**config.mk**
```make
export PLATFORM = ihp-sg13g2
export DESIGN_NAME = io_port
export DESIGN_NICKNAME = d
export VERILOG_FILES = /design/src/rtl/io_port.sv
export SDC_FILE = /design/constraint.sdc
export NUM_CORES = 1
export LEC_CHECK = 0
export BUFFER_PORTS_ARGS = -buffer_cell sg13g2_buf_2
export CAP_MARGIN = 5
export CORE_MARGIN = 25
export CORE_UTILIZATION = 62
export CTS_CLUSTER_DIAMETER = 120
export DETAILED_ROUTE_END_ITERATION = 8
export GPL_ROUTABILITY_DRIVEN = 0
export PLACE_DENSITY_LB_ADDON = 0.12
export SETUP_SLACK_MARGIN = 0.4
export SYNTH_ARGS = -nofsm -noshare
export SYNTH_HDL_FRONTEND = slang
export SYNTH_HIERARCHICAL = 1
export SYNTH_SLANG_ARGS = --single-unit
```
**constraint.sdc**
```tcl
create_clock -name clk -period 5 [get_ports clk]
set_input_delay 1 -clock clk [delete_from_list [all_inputs] [get_ports clk]]
set_output_delay 1 -clock clk [all_outputs]
set_load 0.01 [all_outputs]
```
**src/rtl/io_port.sv**
```systemverilog
// io_port -- peripheral end of the CU's I/O transfer.
// A CU write to DATA pushes the bus word into a TX FIFO, which drains over a
// valid/ready stream to an external sink. Words from an external RX stream
// fill an RX FIFO, which the CU pops by reading DATA. STATUS and CTRL
// registers sit next to DATA. Unused address 3 reads as 0.
//
// Ports:
//   clk, rst          system clock; synchronous reset, active low
//   addr              I/O address (only [1:0] decoded)
//   bus_in / bus_out  shared data bus in; read data out (0 when not reading)
//   io_oe / io_we     CU read / write strobes, one access per high cycle
//   tx_data/valid/ready   outbound stream (TX FIFO head)
//   rx_data/valid/ready   inbound stream (into RX FIFO)

module io_fifo #(
  parameter int W     = 16,
  parameter int DEPTH = 4,
  parameter int PW    = 2
) (
  input  logic         clk,
  input  logic         rst,
  input  logic         flush,
  input  logic         push,
  input  logic         pop,
  input  logic [W-1:0] wdata,
  output logic [W-1:0] rdata,
  output logic [PW:0]  count,
  output logic         empty,
  output logic         full
);
  logic [W-1:0]  mem [DEPTH];
  logic [PW-1:0] wr_ptr, rd_ptr;
  logic          do_push, do_pop;

  assign empty   = (count == '0);
  assign full    = (count == (PW+1)'(DEPTH));
  assign do_pop  = pop & ~empty;
  // A full FIFO still takes a push when the head leaves on the same edge.
  assign do_push = push & (~full | do_pop);
  assign rdata   = mem[rd_ptr];

  always_ff @(posedge clk) begin
    if (!rst || flush) begin
      wr_ptr <= '0;
      rd_ptr <= '0;
      count  <= '0;
    end else begin
      if (do_push) wr_ptr <= wr_ptr + 1'b1;
      if (do_pop)  rd_ptr <= rd_ptr + 1'b1;
      count <= count + (PW+1)'(do_push) - (PW+1)'(do_pop);
    end
  end

  // Storage needs no reset; only pointers and counts define the state.
  always_ff @(posedge clk) begin
    if (do_push) mem[wr_ptr] <= wdata;
  end
endmodule

module io_port #(
  parameter int word_width = 16,
  parameter int fifo_depth = 4,
  parameter int ptr_width  = 2
) (
  input  logic                  clk,
  input  logic                  rst,
  input  logic [word_width-1:0] addr,
  input  logic [word_width-1:0] bus_in,
  output logic [word_width-1:0] bus_out,
  input  logic                  io_oe,
  input  logic                  io_we,
  output logic [word_width-1:0] tx_data,
  output logic                  tx_valid,
  input  logic                  tx_ready,
  input  logic [word_width-1:0] rx_data,
  input  logic                  rx_valid,
  output logic                  rx_ready
);
  localparam logic [1:0] A_DATA = 2'd0, A_STAT = 2'd1, A_CTRL = 2'd2;

  logic [1:0]           sel;
  logic                 wr_en, rd_en;
  logic                 data_wr, ctrl_wr, data_rd, flush;
  logic                 tx_full, tx_empty, tx_pop;
  logic                 rx_full, rx_empty, rx_pop, rx_push;
  logic [ptr_width:0]   tx_count, rx_count;
  logic [word_width-1:0] rx_head, status;
  logic                 tx_ovf;
  logic                 unused_addr;

  assign unused_addr = &{1'b0, addr[word_width-1:2]};

  assign sel     = addr[1:0];
  assign wr_en   = rst & io_we;
  // A simultaneous write wins; the read is dropped and bus_out stays 0.
  assign rd_en   = rst & io_oe & ~io_we;
  assign data_wr = wr_en & (sel == A_DATA);
  assign ctrl_wr = wr_en & (sel == A_CTRL);
  assign data_rd = rd_en & (sel == A_DATA);
  assign flush   = ctrl_wr & bus_in[1];

  assign tx_valid = ~tx_empty;
  assign tx_pop   = tx_valid & tx_ready;
  assign rx_ready = rst & ~rx_full;
  assign rx_push  = rx_valid & rx_ready;
  assign rx_pop   = data_rd & ~rx_empty;

  io_fifo #(.W(word_width), .DEPTH(fifo_depth), .PW(ptr_width)) u_tx (
    .clk(clk), .rst(rst), .flush(flush), .push(data_wr), .pop(tx_pop),
    .wdata(bus_in), .rdata(tx_data), .count(tx_count),
    .empty(tx_empty), .full(tx_full)
  );

  io_fifo #(.W(word_width), .DEPTH(fifo_depth), .PW(ptr_width)) u_rx (
    .clk(clk), .rst(rst), .flush(flush), .push(rx_push), .pop(rx_pop),
    .wdata(rx_data), .rdata(rx_head), .count(rx_count),
    .empty(rx_empty), .full(rx_full)
  );

  // Sticky overflow: set when a DATA write meets a full TX FIFO with no
  // same-edge drain. Flush leaves it alone; only CTRL bit0 clears it.
  always_ff @(posedge clk) begin
    if (!rst)                         tx_ovf <= 1'b0;
    else if (ctrl_wr && bus_in[0])    tx_ovf <= 1'b0;
    else if (data_wr && tx_full && !tx_pop) tx_ovf <= 1'b1;
  end

  always_comb begin
    status      = '0;
    status[0]   = ~rx_empty;
    status[1]   = tx_full;
    status[2]   = tx_empty;
    status[3]   = tx_ovf;
    status[7:4] = 4'(rx_count);
  end

  always_comb begin
    bus_out = '0;
    if (rd_en) begin
      case (sel)
        A_DATA:  bus_out = rx_empty ? '0 : rx_head;
        A_STAT:  bus_out = status;
        default: bus_out = '0;
      endcase
    end
  end

  logic unused_tx_count;
  assign unused_tx_count = &{1'b0, tx_count};
endmodule
```
### Word-level counts from Yosys, hierarchy flattened

Memories as Yosys holds them, arrays and structs flattened. A register that Yosys moved wholly into a read port is not among the register bits.
Index checks and enable logic that the tools add are counted.

* reductions and logical operators: 10
* order comparisons: 0
* add/subtract/negate cells: 8
* shift operators: 0
* multiplexer cells: 11
* bitwise logic cells: 23
* equality and inequality tests: 4
* $mul: 0
* div/mod/pow operators: 0

Operators by type and width (count)
* $mux 16: 2
* $pmux 16 s2: 1
* $and 1x1->1: 15
* $add 2x1->2 const B: 4
* $mux 2: 4
* $add 3x1->3: 2
* $eq 3x3->1 const B: 2
* $logic_not 3->1: 2
* $not 1->1: 6
* $sub 3x1->3: 2
* $mux 1: 4
* $logic_and 1x1->1: 3
* $eq 2x1->1 const B: 1
* $eq 2x2->1 const B: 1
* $logic_not 1->1: 2
* $logic_not 2->1: 1
* $or 1x1->1: 2
* $reduce_or 2->1: 1
* $logic_or 1x1->1: 1

* logic and storage cells: 65
* input bits: 54
* flip-flop bits (word level): 15
* bits in writable memories: 128
* memories kept: 2
* ROM bits: 0
* output and inout bits: 34
* bits in latches: 0

Memories
* u_rx.mem: words 4, bits a word 16, read ports 1, clocked after memory_dff 1, write ports 1, RTL line 31 `logic [W-1:0] mem [DEPTH];`
* u_tx.mem: words 4, bits a word 16, read ports 1, clocked after memory_dff 1, write ports 1, RTL line 31

### Longest topological paths before layout

Gate-level depths: netlist (run 1).

* word-level depth: 9
* depth in mapped cells: 9
* depth with buffers taken out: 8

### Modules after synthesis

Netlist (run 1), hierarchy kept.

Modules (own cells, without submodules)
* io_fifo at u_rx: seq. area each 3576.2 um^2, cells each 210, area each 5960.3 um^2, instances 1
* io_fifo at u_tx: seq. area each 3576.2 um^2, cells each 208, area each 5958.5 um^2, instances 1
* io_port: seq. area each 49.0 um^2, cells each 46, area each 506.0 um^2, instances 1

### Least setup slack after synthesis (run 1)

Ideal clock, no wire load.

* path type: input to output
* start: in addr[0]
* end: out bus_out[10]
* stages on the path: 5
* data required time: 4000 ps
* buffers on the path: 2
* arrival: 1552 ps
* slack: 2448 ps
* path through: buf_16 nor2_2 and4_1 buf_8 and2_1

* word-level cells in the longest chain between the ends: 3
* elaborated cells on any way between the ends: 4
* classes of those cells: eq/ne: 1; mux: 2; reduce/logical: 1

RTL lines
* from (decl): RTL line 67 `input logic [word_width-1:0] addr,`
* $eq 2x1->1 / $logic_not 2->1 (equally long branches): RTL line 140 `case (sel)`
* $pmux 16 s2 *: RTL line 140
* $mux 16 *: RTL line 139 `if (rd_en) begin`
* to (decl): RTL line 69 `output logic [word_width-1:0] bus_out,`

Every way passes the cells marked *; elsewhere a longest branch is shown, timed or not.

### Worst setup path in the final report (run 1)

* start: in addr[0]
* end: out bus_out[9]

The elaborated chain is that of the path after synthesis.

==> summary.txt, run 1 <==
Timing
  • Fin Clk Skew: 6.809 ps
  • Pins over their fanout limit: 1
  • Max transition margin: 82.95%
  • Final Hold Viols: 0
  • Slew Limit Fails: 0
  • Count of final setup violators: 0
  • RSZ-0062 raised after global routing: no
  • Worst-margin pin slew: 427.5 ps
  • Fmax: 328.5 MHz
  • Setup TNS: 0 ps
  • Fin crit period: 3044 ps
  • Period utilization: 60.88%

Yosys
  • Synth Flop Type: dfrbpq_1
  • Post-synthesis compound-gate area fraction: 1.897%
  • Register area share after synthesis: 57.96%
  • Area contributors post-synth: dfrbpq_1 (58%), mux2_1 (15%), mux4_1 (9.8%), mux2_2 (3.9%), buf_8 (1.7%)
  • Synth area leader: dfrbpq_1
  • Simple-Gate Fraction of Synth Area: 6.907%
  • Top-area cell type share of the netlist area: 57.96%
  • Mapped Area: 0.01243 mm²
  • Synth cell count leaders: dfrbpq_1 (147), mux2_1 (104), mux4_1 (32)
  • Post-synthesis register bit count: 147
  • Post-synthesis xor/xnor area fraction: 1.168%
  • Synthesis Warnings: 5
  • Largest family of logic cells by synthesized area: multiplexers
  • Synth cell types: 32
  • Syn Area/Cell: 26.78 µm²
  • Top-count cell post-synth: dfrbpq_1
  • Mux cell area share after synthesis: 28.86%
  • Syn Inst Count: 464

Global route
  • Grt Metal4 use: 0.1101%
  • Grt ovf: 0
  • Pin count of the biggest net entering global routing: 17
  • Vias in the first global route: 4,786
  • GR peak layer: Metal2
  • Initial antenna violation count: 0
  • GR Layer Usage Metal2: 21.27%
  • GR Util Metal3: 11.03%
  • Gr usage total: 7.805%
  • First-pass GRT wire length: 32,860 µm

Cells and area
  • Ant diodes: 0
  • Nets@finish: 797
  • Layout Cells excl Fill: 754
  • Fraction of layout instances using a drive strength above 1: 20.82%
  • Finished Core Util: 79.01%
  • Area Overhead vs Synth: 25.51%

Critical path
  • Reg-to-Reg End: u_rx/mem[2][0]
  • CP required: 4000 ps
  • Reg2Reg Setup Slack: 2680 ps
  • Cell Chain, Critical Path: buf_2, nor2_2, and4_1, buf_1, buf_1, and2_1, buf_2
  • Crit end category: primary output
  • Slowest stage delay, CP: 310 ps
  • Reg2Reg Depth: 9
  • Worst r2r src: u_rx/count[2]
  • Worst Setup Start Kind: primary input
  • WS Path Type: primary input to primary output
  • Worst Path Buf+Inv: 4
  • CP max stage cell: and4_1
  • Crit Path Max Fanout: 8
  • Worst Path Arrival: 2040 ps
  • CP startpoint: addr[0]
  • Worst path top cell family by delay: simple AND/OR/NAND/NOR gates

Placement
  • Inst Count DP: 692
  • I/O Buffers: 73
  • HPWL Detailed: 15,370 µm

Floorplan
  • I/O pin count: 88
  • Die W: 191.6 µm
  • Core footprint: 0.01974 mm²
  • # Taps: 0
  • Starting Density: 62.95%
  • Die height: 191.6 µm
  • Site Rows: 37
  • Die footprint: 0.03670 mm²

Clock network
  • Number of buffers created by CTS: 49
  • Clock root buffer: buf_8
  • CTS-repair resized insts: 0
  • Worst skew pair latency: 360 ps
  • Reg clk slew, reported paths: 20 ps
  • CTS tree: built
  • Total setup buffers inserted after CTS: 0
  • Hold-fix buffers at CTS: 0
  • H-tree Lvls: 5
  • CTS max path bufs: 3
  • Sink Count: 147

Pwr
  • Power Total: 3.452 mW
  • Max VDD drop: 1.554 mV
  • P_leak: 383.5 nW
  • Pwr/cell area: 221.3 mW/mm²

Routing
  • Final WL: 20,590 µm
  • Drt drc: 0
  • Vias per inst: 5.647
  • Metal2 WL: 12,300 µm
  • Antenna-violating nets left: 0
  • Metal4 wire len: 403 µm
  • Metal3 routed WL: 7888 µm
  • Vias: 4,258
  • 1st-iter DRT viols: 170
  • DRT Pass-1 Iters: 4
  • Post-DR wirelength/cell: 27.31 µm

Worst hold path
  • Hold Path Sink: u_tx/mem[3][6]
  • Hold path startpoint: u_tx/mem[3][6]
  • Worst Hold Depth: 1
  • Worst Hold Class: flop to flop

Run status
  • Status: complete, but fails checks
  • Failing checks: fanout limit

Run
  • # Max-Cap Violations: 0
## cells by family (layout without fill, tap and decap cells)
family | count (synthesis) | count (layout)
muxes | 160 | 160
AOI/OAI and AO/OA | 24 | 24
xor gates and xnor gates | 10 | 10
other | 3 | 147
buffers and inverters | 28 | 174
and+or+nand+nor | 92 | 92
DFF | 147 | 147
## report_power, final
part,switching [mW],internal [mW],total [mW]
sequential,0.0552,1.80,1.86
clock,0.399,0.954,1.35
combinational,0.0846,0.154,0.239
## per-stage QoR
stage          area [µm²]  hold slack [ps]  setup slack, ps
2_1_floorplan       13470            272.3             2448
3_3_place_gp        14020            302.7             1966
3_5_place_dp        14020            309.3             1943
4_1_cts             15590            315.5             1937
5_1_grt             15590            325.1             1835
6_report            15590            316.3             1956
## final cells by class
cell class | instances | area [µm²]
clock inverter | 13 | 70.76
multi-input combinational | 286 | 4824
sequential | 147 | 7201
fill | 707 | 4142
clock buffer | 49 | 1504
timing repair buffer | 102 | 872.7
tie | 147 | 1067
inverter | 10 | 54.43
## worst max-delay path by stage
stage	endpoint	cells past startpoint
floorplan	bus_out[10]	5
global placement	bus_out[15]	7
detailed placement	bus_out[9]	7
CTS	bus_out[9]	7
global route	bus_out[13]	7
finish	bus_out[9]	7
## sequential cells by signal, indices dropped and copies added (netlist names), named ones only
| signal | flops |
|---|---|
| u_tx/mem | 64 |
| u_rx/mem | 64 |
| u_rx/rd_ptr | 2 |
| tx_ovf | 1 |
| u_rx/wr_ptr | 2 |
| u_tx/count | 3 |
| u_rx/count | 3 |
| u_tx/wr_ptr | 2 |
| u_tx/rd_ptr | 2 |
## cells in the final DEF (no fill, tap or decap), drive strengths merged, types with 2 or more instances in the layout
cell	n
mux4	32
inv	23
a22oi	6
mux2	128
and2	13
o21ai	9
nand2	6
dfrbpq	147
or2	2
nand2b	10
xnor2	5
nor2b	8
nor4	2
a21oi	7
nor2	28
nand3	6
a21o	2
xor2	5
nand3b	3
tiehi	147
buf	151
nor3	9
and4	2
## layer usage
layer | part of all wire [%] | vias to the layer above
Metal1 | - | 2273
Metal2 | 60 | 1940
Metal3 | 38 | 45
Metal4 | 2.0 | 0
Metal5 | 0 | -
No activity file was read; power rests on OpenSTA's default activity.
==> run 2: changes to the inputs <==
--- a/config.mk
+++ b/config.mk
@@ -8,7 +8,7 @@
 export BUFFER_PORTS_ARGS = -buffer_cell sg13g2_buf_2
 export CAP_MARGIN = 5
 export CORE_MARGIN = 25
-export CORE_UTILIZATION = 62
+export CORE_UTILIZATION = 58
 export CTS_CLUSTER_DIAMETER = 120
 export DETAILED_ROUTE_END_ITERATION = 8
 export GPL_ROUTABILITY_DRIVEN = 0
==> constraint.sdc (replaced) <==
create_clock -name clk -period 3.08 [get_ports clk]
set_input_delay 0.616 -clock clk [delete_from_list [all_inputs] [get_ports clk]]
set_output_delay 0.616 -clock clk [all_outputs]
set_load 0.01 [all_outputs]
==> run 2 against run 1 <==
  * The run still ends with fanout limit unresolved
  * Via count rose by 0.96%
  * Hold slack got worse by 2.9 ps
  * Global-route usage fell by 0.39 points
  * Largest cell class unchanged
==> summary.txt, run 2 (synthesized netlist as in run 1, its figures left out) <==
Clock network
  • CTS tree: built
  • Total setup buffers inserted after CTS: 0 (unchanged)
  • H-tree Lvls: 5 (unchanged)
  • Clock root buffer: buf_8
  • CTS max path bufs: 3 (unchanged)
  • Reg clk slew, reported paths: 30 ps (about the same)
  • Number of buffers created by CTS: 49 (unchanged)
  • CTS-repair resized insts: 0 (unchanged)
  • Worst skew pair latency: 370 ps (about the same)
  • Sink Count: 147 (unchanged)
  • Hold-fix buffers at CTS: 0 (unchanged)

Run status
  • Status: complete, but fails checks
  • Failing checks: fanout limit

Cells and area
  • Fillers: 828 (+17%)
  • Layout Cells excl Fill: 754 (unchanged)
  • Nets@finish: 797 (unchanged)
  • Fraction of layout instances using a drive strength above 1: 21.09% (+0.27 points)
  • Design Area, Final: 0.01560 mm² (about the same)
  • Commonest non-fill, non-tap cells in the layout: dfrbpq_1 (147), tiehi (147), mux2_1 (104)
  • Area Overhead vs Synth: 25.54% (about the same)
  • Largest regs: u_rx/mem (64), u_tx/mem (64)
  • Ant diodes: 0 (unchanged)
  • Finished Core Util: 74.42% (-4.6 points)

Floorplan
  • Die W: 196.4 µm (+2.5%)
  • Die footprint: 0.03856 mm² (+5.1%)
  • Site Rows: 38 (+2.7%)
  • I/O pin count: 88 (unchanged)
  • Core footprint: 0.02096 mm² (+6.2%)
  • # Taps: 0 (unchanged)
  • Die height: 196.4 µm (+2.5%)
  • Starting Density: 59.28% (-3.7 points)

Global route
  • Pin count of the biggest net entering global routing: 17 (unchanged)
  • Grt ovf: 0 (unchanged)
  • Initial antenna violation count: 0 (unchanged)
  • First-pass GRT wire length: 32,810 µm (-0.15%)
  • Vias in the first global route: 4,708 (-1.6%)
  • Gr usage total: 7.416% (-0.39 points)

Timing
  • Period utilization: 78.82%
  • Max transition margin: 81.56% (-1.4 points)
  • Slew Limit Fails: 0 (unchanged)
  • Fin Clk Skew: 5.521 ps (-1.288 ps)
  • Fin crit period: 2428 ps
  • Fmax: 411.9 MHz
  • Pins over their fanout limit: 1 (unchanged)
  • Count of final setup violators: 0 (unchanged)
  • Worst-margin pin slew: 462.3 ps (+34.80 ps)
  • Setup TNS: 0 ps (unchanged)
  • PnR worst setup slack: 652.5 ps (-1303 ps)
  • RSZ-0062 raised after global routing: no
  • WHS: 313.4 ps (-2.899 ps)
  • Final Hold Viols: 0 (unchanged)

Critical path
  • Crit path to: bus_out[15]
  • Worst Setup Start Kind: flop
  • Crit Path Max Fanout: 8 (unchanged)
  • Reg2Reg Depth: 8 (-1)
  • CP required: 2460 ps (-1540 ps)
  • Reg2Reg Setup Slack: 1030 ps (-1650 ps)
  • Crit end category: primary output
  • Worst r2r src: u_rx/count[2]
  • CP startpoint: u_rx/count[2]
  • Worst Path Arrival: 1810 ps (-230 ps)
  • Reg-to-Reg End: u_rx/mem[2][15]
  • WS Path Type: flop to primary output

Routing
  • Vias per inst: 5.702 (+0.96%)
  • Final WL: 21,080 µm (+2.4%)
  • Antenna-violating nets left: 0 (unchanged)
  • Post-DR wirelength/cell: 27.95 µm (+2.4%)
  • DRT Pass-1 Iters: 4 (unchanged)
  • Vias: 4,299 (+0.96%)
  • Drt drc: 0 (unchanged)
  • 1st-iter DRT viols: 166 (-2.4%)

Placement
  • I/O Buffers: 73 (unchanged)
  • Inst Count DP: 692 (unchanged)
  • Cell Area, Placed: 0.01402 mm² (about the same)
  • Post-Place Setup Slack: 662.9 ps (-1280 ps)
  • HPWL Detailed: 15,480 µm (+0.69%)

Pwr
  • Max VDD drop: 2.924 mV (+88%)
  • Power Total: 5.611 mW (+63%)
  • Pwr/cell area: 359.7 mW/mm² (+63%)
  • P_leak: 454.9 nW (+19%)

Worst hold path
  • Worst Hold Class: flop to flop

Run
  • # Max-Cap Violations: 0 (unchanged)
==> run 2: metal layers <==
metal	track usage [%]	vias up	wire length, µm
Metal1	-	2273	-
Metal2	20.00	1955	12360
Metal3	10.53	69	8266
Metal4	0.2284	2	436
Metal5	0	-	14
==> run 2: worst max-delay path, cell delays in order (launching register included) <==
cell      delay (ps)
dfrbpq_1         240
nor3_1           310
nor2_2           190
and4_1           150
buf_1            140
buf_1            200
and2_1           130
buf_2             80
==> run 2: area by class of cell <==
| cell class | instances | area (µm²) | share of cell area, % |
|---|---|---|---|
| clock buffer | 49 | 1504 | 9.643 |
| multi-input combinational | 286 | 4824 | 30.93 |
| clock inverter | 13 | 70.76 | 0.4536 |
| timing repair buffer | 102 | 876.4 | 5.618 |
| tie | 147 | 1067 | 6.840 |
| inverter | 10 | 54.43 | 0.3490 |
| sequential | 147 | 7201 | 46.17 |
==> run 2: report_power, final <==
group          switching (mW)  internal [mW]  total [mW]
sequential             0.0888           2.93        3.02
clock                   0.660           1.55        2.21
combinational           0.134          0.250       0.384
total                   0.883           4.73        5.61
==> run 2: worst min-delay path by stage <==
stage                         from             end  slack [ps]  cells after the start
CTS                         tx_ovf          tx_ovf         320                      2
global route        u_tx/mem[3][3]  u_tx/mem[3][3]         320                      1
global placement            tx_ovf          tx_ovf         300                      2
finish                      tx_ovf          tx_ovf         310                      2
floorplan                   tx_ovf          tx_ovf         270                      2
detailed placement          tx_ovf          tx_ovf         300                      2
==> run 3: changes to the inputs <==
--- a/config.mk
+++ b/config.mk
@@ -5,10 +5,11 @@
 export SDC_FILE = /design/constraint.sdc
 export NUM_CORES = 1
 export LEC_CHECK = 0
+export ABC_AREA = 1
 export BUFFER_PORTS_ARGS = -buffer_cell sg13g2_buf_2
 export CAP_MARGIN = 5
 export CORE_MARGIN = 25
-export CORE_UTILIZATION = 58
+export CORE_UTILIZATION = 53
 export CTS_CLUSTER_DIAMETER = 120
 export DETAILED_ROUTE_END_ITERATION = 8
 export GPL_ROUTABILITY_DRIVEN = 0
==> constraint.sdc (replaced) <==
create_clock -name clk -period 2.1 [get_ports clk]
set_input_delay 0.42 -clock clk [delete_from_list [all_inputs] [get_ports clk]]
set_output_delay 0.42 -clock clk [all_outputs]
set_load 0.01 [all_outputs]
==> run 3 against run 2 <==
  * The run still ends with fanout limit unresolved
  * Total power is 48% higher
  * Clock power is 47% higher
  * Die area is 13% higher
  * Clock skew hardly changed
  * First-iteration DRC count is 71% higher
  * Critical path depth stayed put
  * Core utilization is 5.7 points lower
  * Hold slack worse by 61 ps
  * Combinational power is 59% higher
  * Critical endpoint is now bus_out[3]
  * Largest cell class unchanged
  * Highest routed layer is now Metal4
==> summary.txt, run 3 <==
Run status
  • Status: complete, but fails checks
  • Failing checks: fanout limit

Floorplan
  • Starting Density: 54.49% (-4.8 points)
  • # Taps: 0 (unchanged)
  • Die W: 208.6 µm (+6.2%)
  • Die height: 208.6 µm (+6.2%)
  • I/O pin count: 88 (unchanged)
  • Core footprint: 0.02447 mm² (+17%)
  • Die footprint: 0.04352 mm² (+13%)
  • Site Rows: 41 (+7.9%)

Yosys
  • Top-count cell post-synth: nand2_1
  • Mapped Area: 0.01334 mm² (+7.3%)
  • Synth cell count leaders: nand2_1 (178), dfrbpq_1 (147), o21ai_1 (99)
  • Syn Inst Count: 808 (+74%)
  • Synth cell types: 30 (-6.3%)
  • Synthesis Warnings: 5 (unchanged)
  • Synth area leader: dfrbpq_1
  • Synth Flop Type: dfrbpq_1
  • Syn Area/Cell: 16.50 µm² (-38%)
  • Post-synthesis register bit count: 147 (unchanged)
  • Top-area cell type share of the netlist area: 54.00% (-4.0 points)
  • Register area share after synthesis: 54.00% (-4.0 points)
  • Area contributors post-synth: dfrbpq_1 (54%), nand2_1 (9.7%), o21ai_1 (6.7%), a21oi_1 (5.3%), buf_8 (3.9%)

Global route
  • First-pass GRT wire length: 37,380 µm (+14%)
  • Gr usage total: 7.447% (+0.031 points)
  • Vias in the first global route: 6,178 (+31%)
  • Grt ovf: 0 (unchanged)
  • Initial antenna violation count: 0 (unchanged)
  • Pin count of the biggest net entering global routing: 17 (unchanged)

Pwr
  • Max VDD drop: 5.109 mV (+75%)
  • Part of the power in the clock network: 39.0% (-0.4 points)
  • Seq pwr share: 53.6% (-0.2 points)
  • P_leak: 584.9 nW (+29%)
  • Pwr/cell area: 494.7 mW/mm² (+38%)
  • Comb pwr share: 7.3% (+0.4 points)
  • Net Sw Power: 1.441 mW (+63%)
  • Sw frac: 17.32% (+1.6 points)
  • P_int: 6.880 mW (+46%)

Critical path
  • Reg2Reg Depth: 16 (+8)
  • Worst Setup Start Kind: flop
  • Crit path depth: 7 (unchanged)
  • Worst r2r src: u_rx/count[0]
  • CP max stage cell: dfrbpq_2
  • Crit end category: primary output
  • Slowest stage delay, CP: 220 ps (-90 ps)
  • Worst Path Arrival: 1240 ps (-570 ps)
  • Crit Path Max Fanout: 6 (-2)
  • Worst Path Buf+Inv: 3 (unchanged)
  • Worst path top cell family by delay: buffers and inverters
  • Reg2Reg Setup Slack: 540 ps (-490 ps)
  • WS Path Type: flop to primary output
  • Cell Chain, Critical Path: buf_8, buf_16, a21oi_2, a22oi_1, nand4_1, nand2_1, buf_2
  • CP required: 1680 ps (-780 ps)

Timing
  • Pins over their fanout limit: 1 (unchanged)
  • Setup TNS: 0 ps (unchanged)
  • Fin crit period: 1662 ps
  • Final Hold Viols: 0 (unchanged)
  • Fmax: 601.6 MHz
  • Fin Clk Skew: 5.896 ps (+0.3749 ps)
  • WHS: 252.3 ps (-61.15 ps)
  • Period utilization: 79.16%
  • Slew Limit Fails: 0 (unchanged)
  • Worst-margin pin slew: 243.4 ps (-219.0 ps)
  • Max transition margin: 90.29% (+8.7 points)
  • RSZ-0062 raised after global routing: yes
  • Count of final setup violators: 0 (unchanged)

Cells and area
  • Largest regs: u_rx/mem (64), u_tx/mem (64)
  • Nets@finish: 1,169 (+47%)
  • Commonest non-fill, non-tap cells in the layout: nand2_1 (176), tiehi (147), dfrbpq_1 (141)
  • Fraction of layout instances using a drive strength above 1: 23.89% (+2.8 points)
  • Area Overhead vs Synth: 26.14%
  • Ant diodes: 0 (unchanged)
  • Layout Cells excl Fill: 1,126 (+49%)
  • Most common cell after layout, fill and taps aside: nand2_1

Run
  • # Max-Cap Violations: 0 (unchanged)

Routing
  • Vias: 5,950 (+38%)
  • Antenna-violating nets left: 0 (unchanged)
  • DRT Pass-1 Iters: 4 (unchanged)
  • 1st-iter DRT viols: 284 (+71%)
  • Vias per inst: 5.284 (-7.3%)
  • Final WL: 23,920 µm (+13%)
  • Drt drc: 0 (unchanged)
  • Post-DR wirelength/cell: 21.24 µm (-24%)

Worst hold path
  • Worst Hold Depth: 3 (+1)
  • Worst Hold Class: primary input to flop
  • Hold path startpoint: rst

Placement
  • I/O Buffers: 73 (unchanged)
  • Inst Count DP: 1,041 (+50%)
  • HPWL Detailed: 17,700 µm (+14%)

Clock network
  • Sink Count: 147 (unchanged)
  • CTS tree: built
  • H-tree Lvls: 5 (unchanged)
  • Hold-fix buffers at CTS: 0 (unchanged)
  • CTS max path bufs: 3 (unchanged)
  • Reg clk slew, reported paths: 20 ps (about the same)
  • Clock root buffer: buf_8
  • Number of buffers created by CTS: 49 (unchanged)
  • Worst skew pair latency: 370 ps (about the same)
-- run 3: power by group through the flow --
| stage | Clock, mW | Sequential, mW | Combinational, mW |
|---|---|---|---|
| after floorplan | 0 | 4.44 | 0.442 |
| after global placement | 0 | 4.48 | 0.573 |
| after detailed placement | 0 | 4.49 | 0.593 |
| after CTS | 3.29 | 4.46 | 0.600 |
| after global routing | 3.41 | 4.49 | 0.696 |
| final | 3.25 | 4.46 | 0.611 |
-- run 3: repair_timing --
item                       in CTS  in global routing
pin swaps                       9                 12
setup endpoints to repair      83                 96
setup buffers                   5                 18
gates resized for setup        37                 32
-- run 3: path summary, 6_finish.rpt --
kind	endpoint
setup / recovery	bus_out[3]
hold / removal	tx_ovf
setup reg to reg	u_rx/mem[1][15]
hold reg to reg	u_rx/mem[2][13]
-- run 3: routing by layer --
layer / up-vias / track usage [%] / wire length [µm]
Metal1: 3272 / - / -
Metal3: 69 / 12.56 / 10800
Metal5: - / 0 / 0
Metal4: 0 / 0 / 423
Metal2: 2609 / 17.76 / 12690
-- run 3: cell type report --
| class | instances | area (µm²) |
|---|---|---|
| Multi-Input combinational cell | 542 | 4964 |
| Timing Repair Buffer | 162 | 1593 |
| Inverter | 66 | 410.1 |
| Sequential cell | 147 | 7212 |
| Clock buffer | 49 | 1504 |
| Fill cell | 1203 | 7653 |
| Clock inverter | 13 | 70.76 |
| Tie cell | 147 | 1067 |
-- run 3: cell families after synthesis --
logic type	Yosys count	share of synthesized area [%]
flip-flops	147	54.00
other	3	0.1633
XOR/XNOR	4	0.4354
buffers and inverters	116	8.708
AO/OA/AOI/OAI	237	17.69
AND/OR/NAND/NOR	301	18.99
-- run 3: worst register-to-register path: cells and delay by family, from the launching register on --
kind / cells / stage delay (ps)
AOI/OAI and AO/OA: 1 / 110
buffers and inverters: 7 / 580
DFF: 1 / 200
and+or+nand+nor: 8 / 560
-- run 3: stage by stage --
step | utilization, % | power (mW) | setup slack (ps) | instance area (µm²)
floorplan | - | 4.886 | 501.4 | 14380
global placement | 60.36 | 5.057 | 120.8 | 14770
detailed placement | 60.36 | 5.084 | 76.23 | 14770
CTS | 67.49 | 8.350 | 379.6 | 16520
global route | 68.73 | 8.601 | 308.9 | 16820
finish | 68.73 | 8.322 | 437.7 | 16820
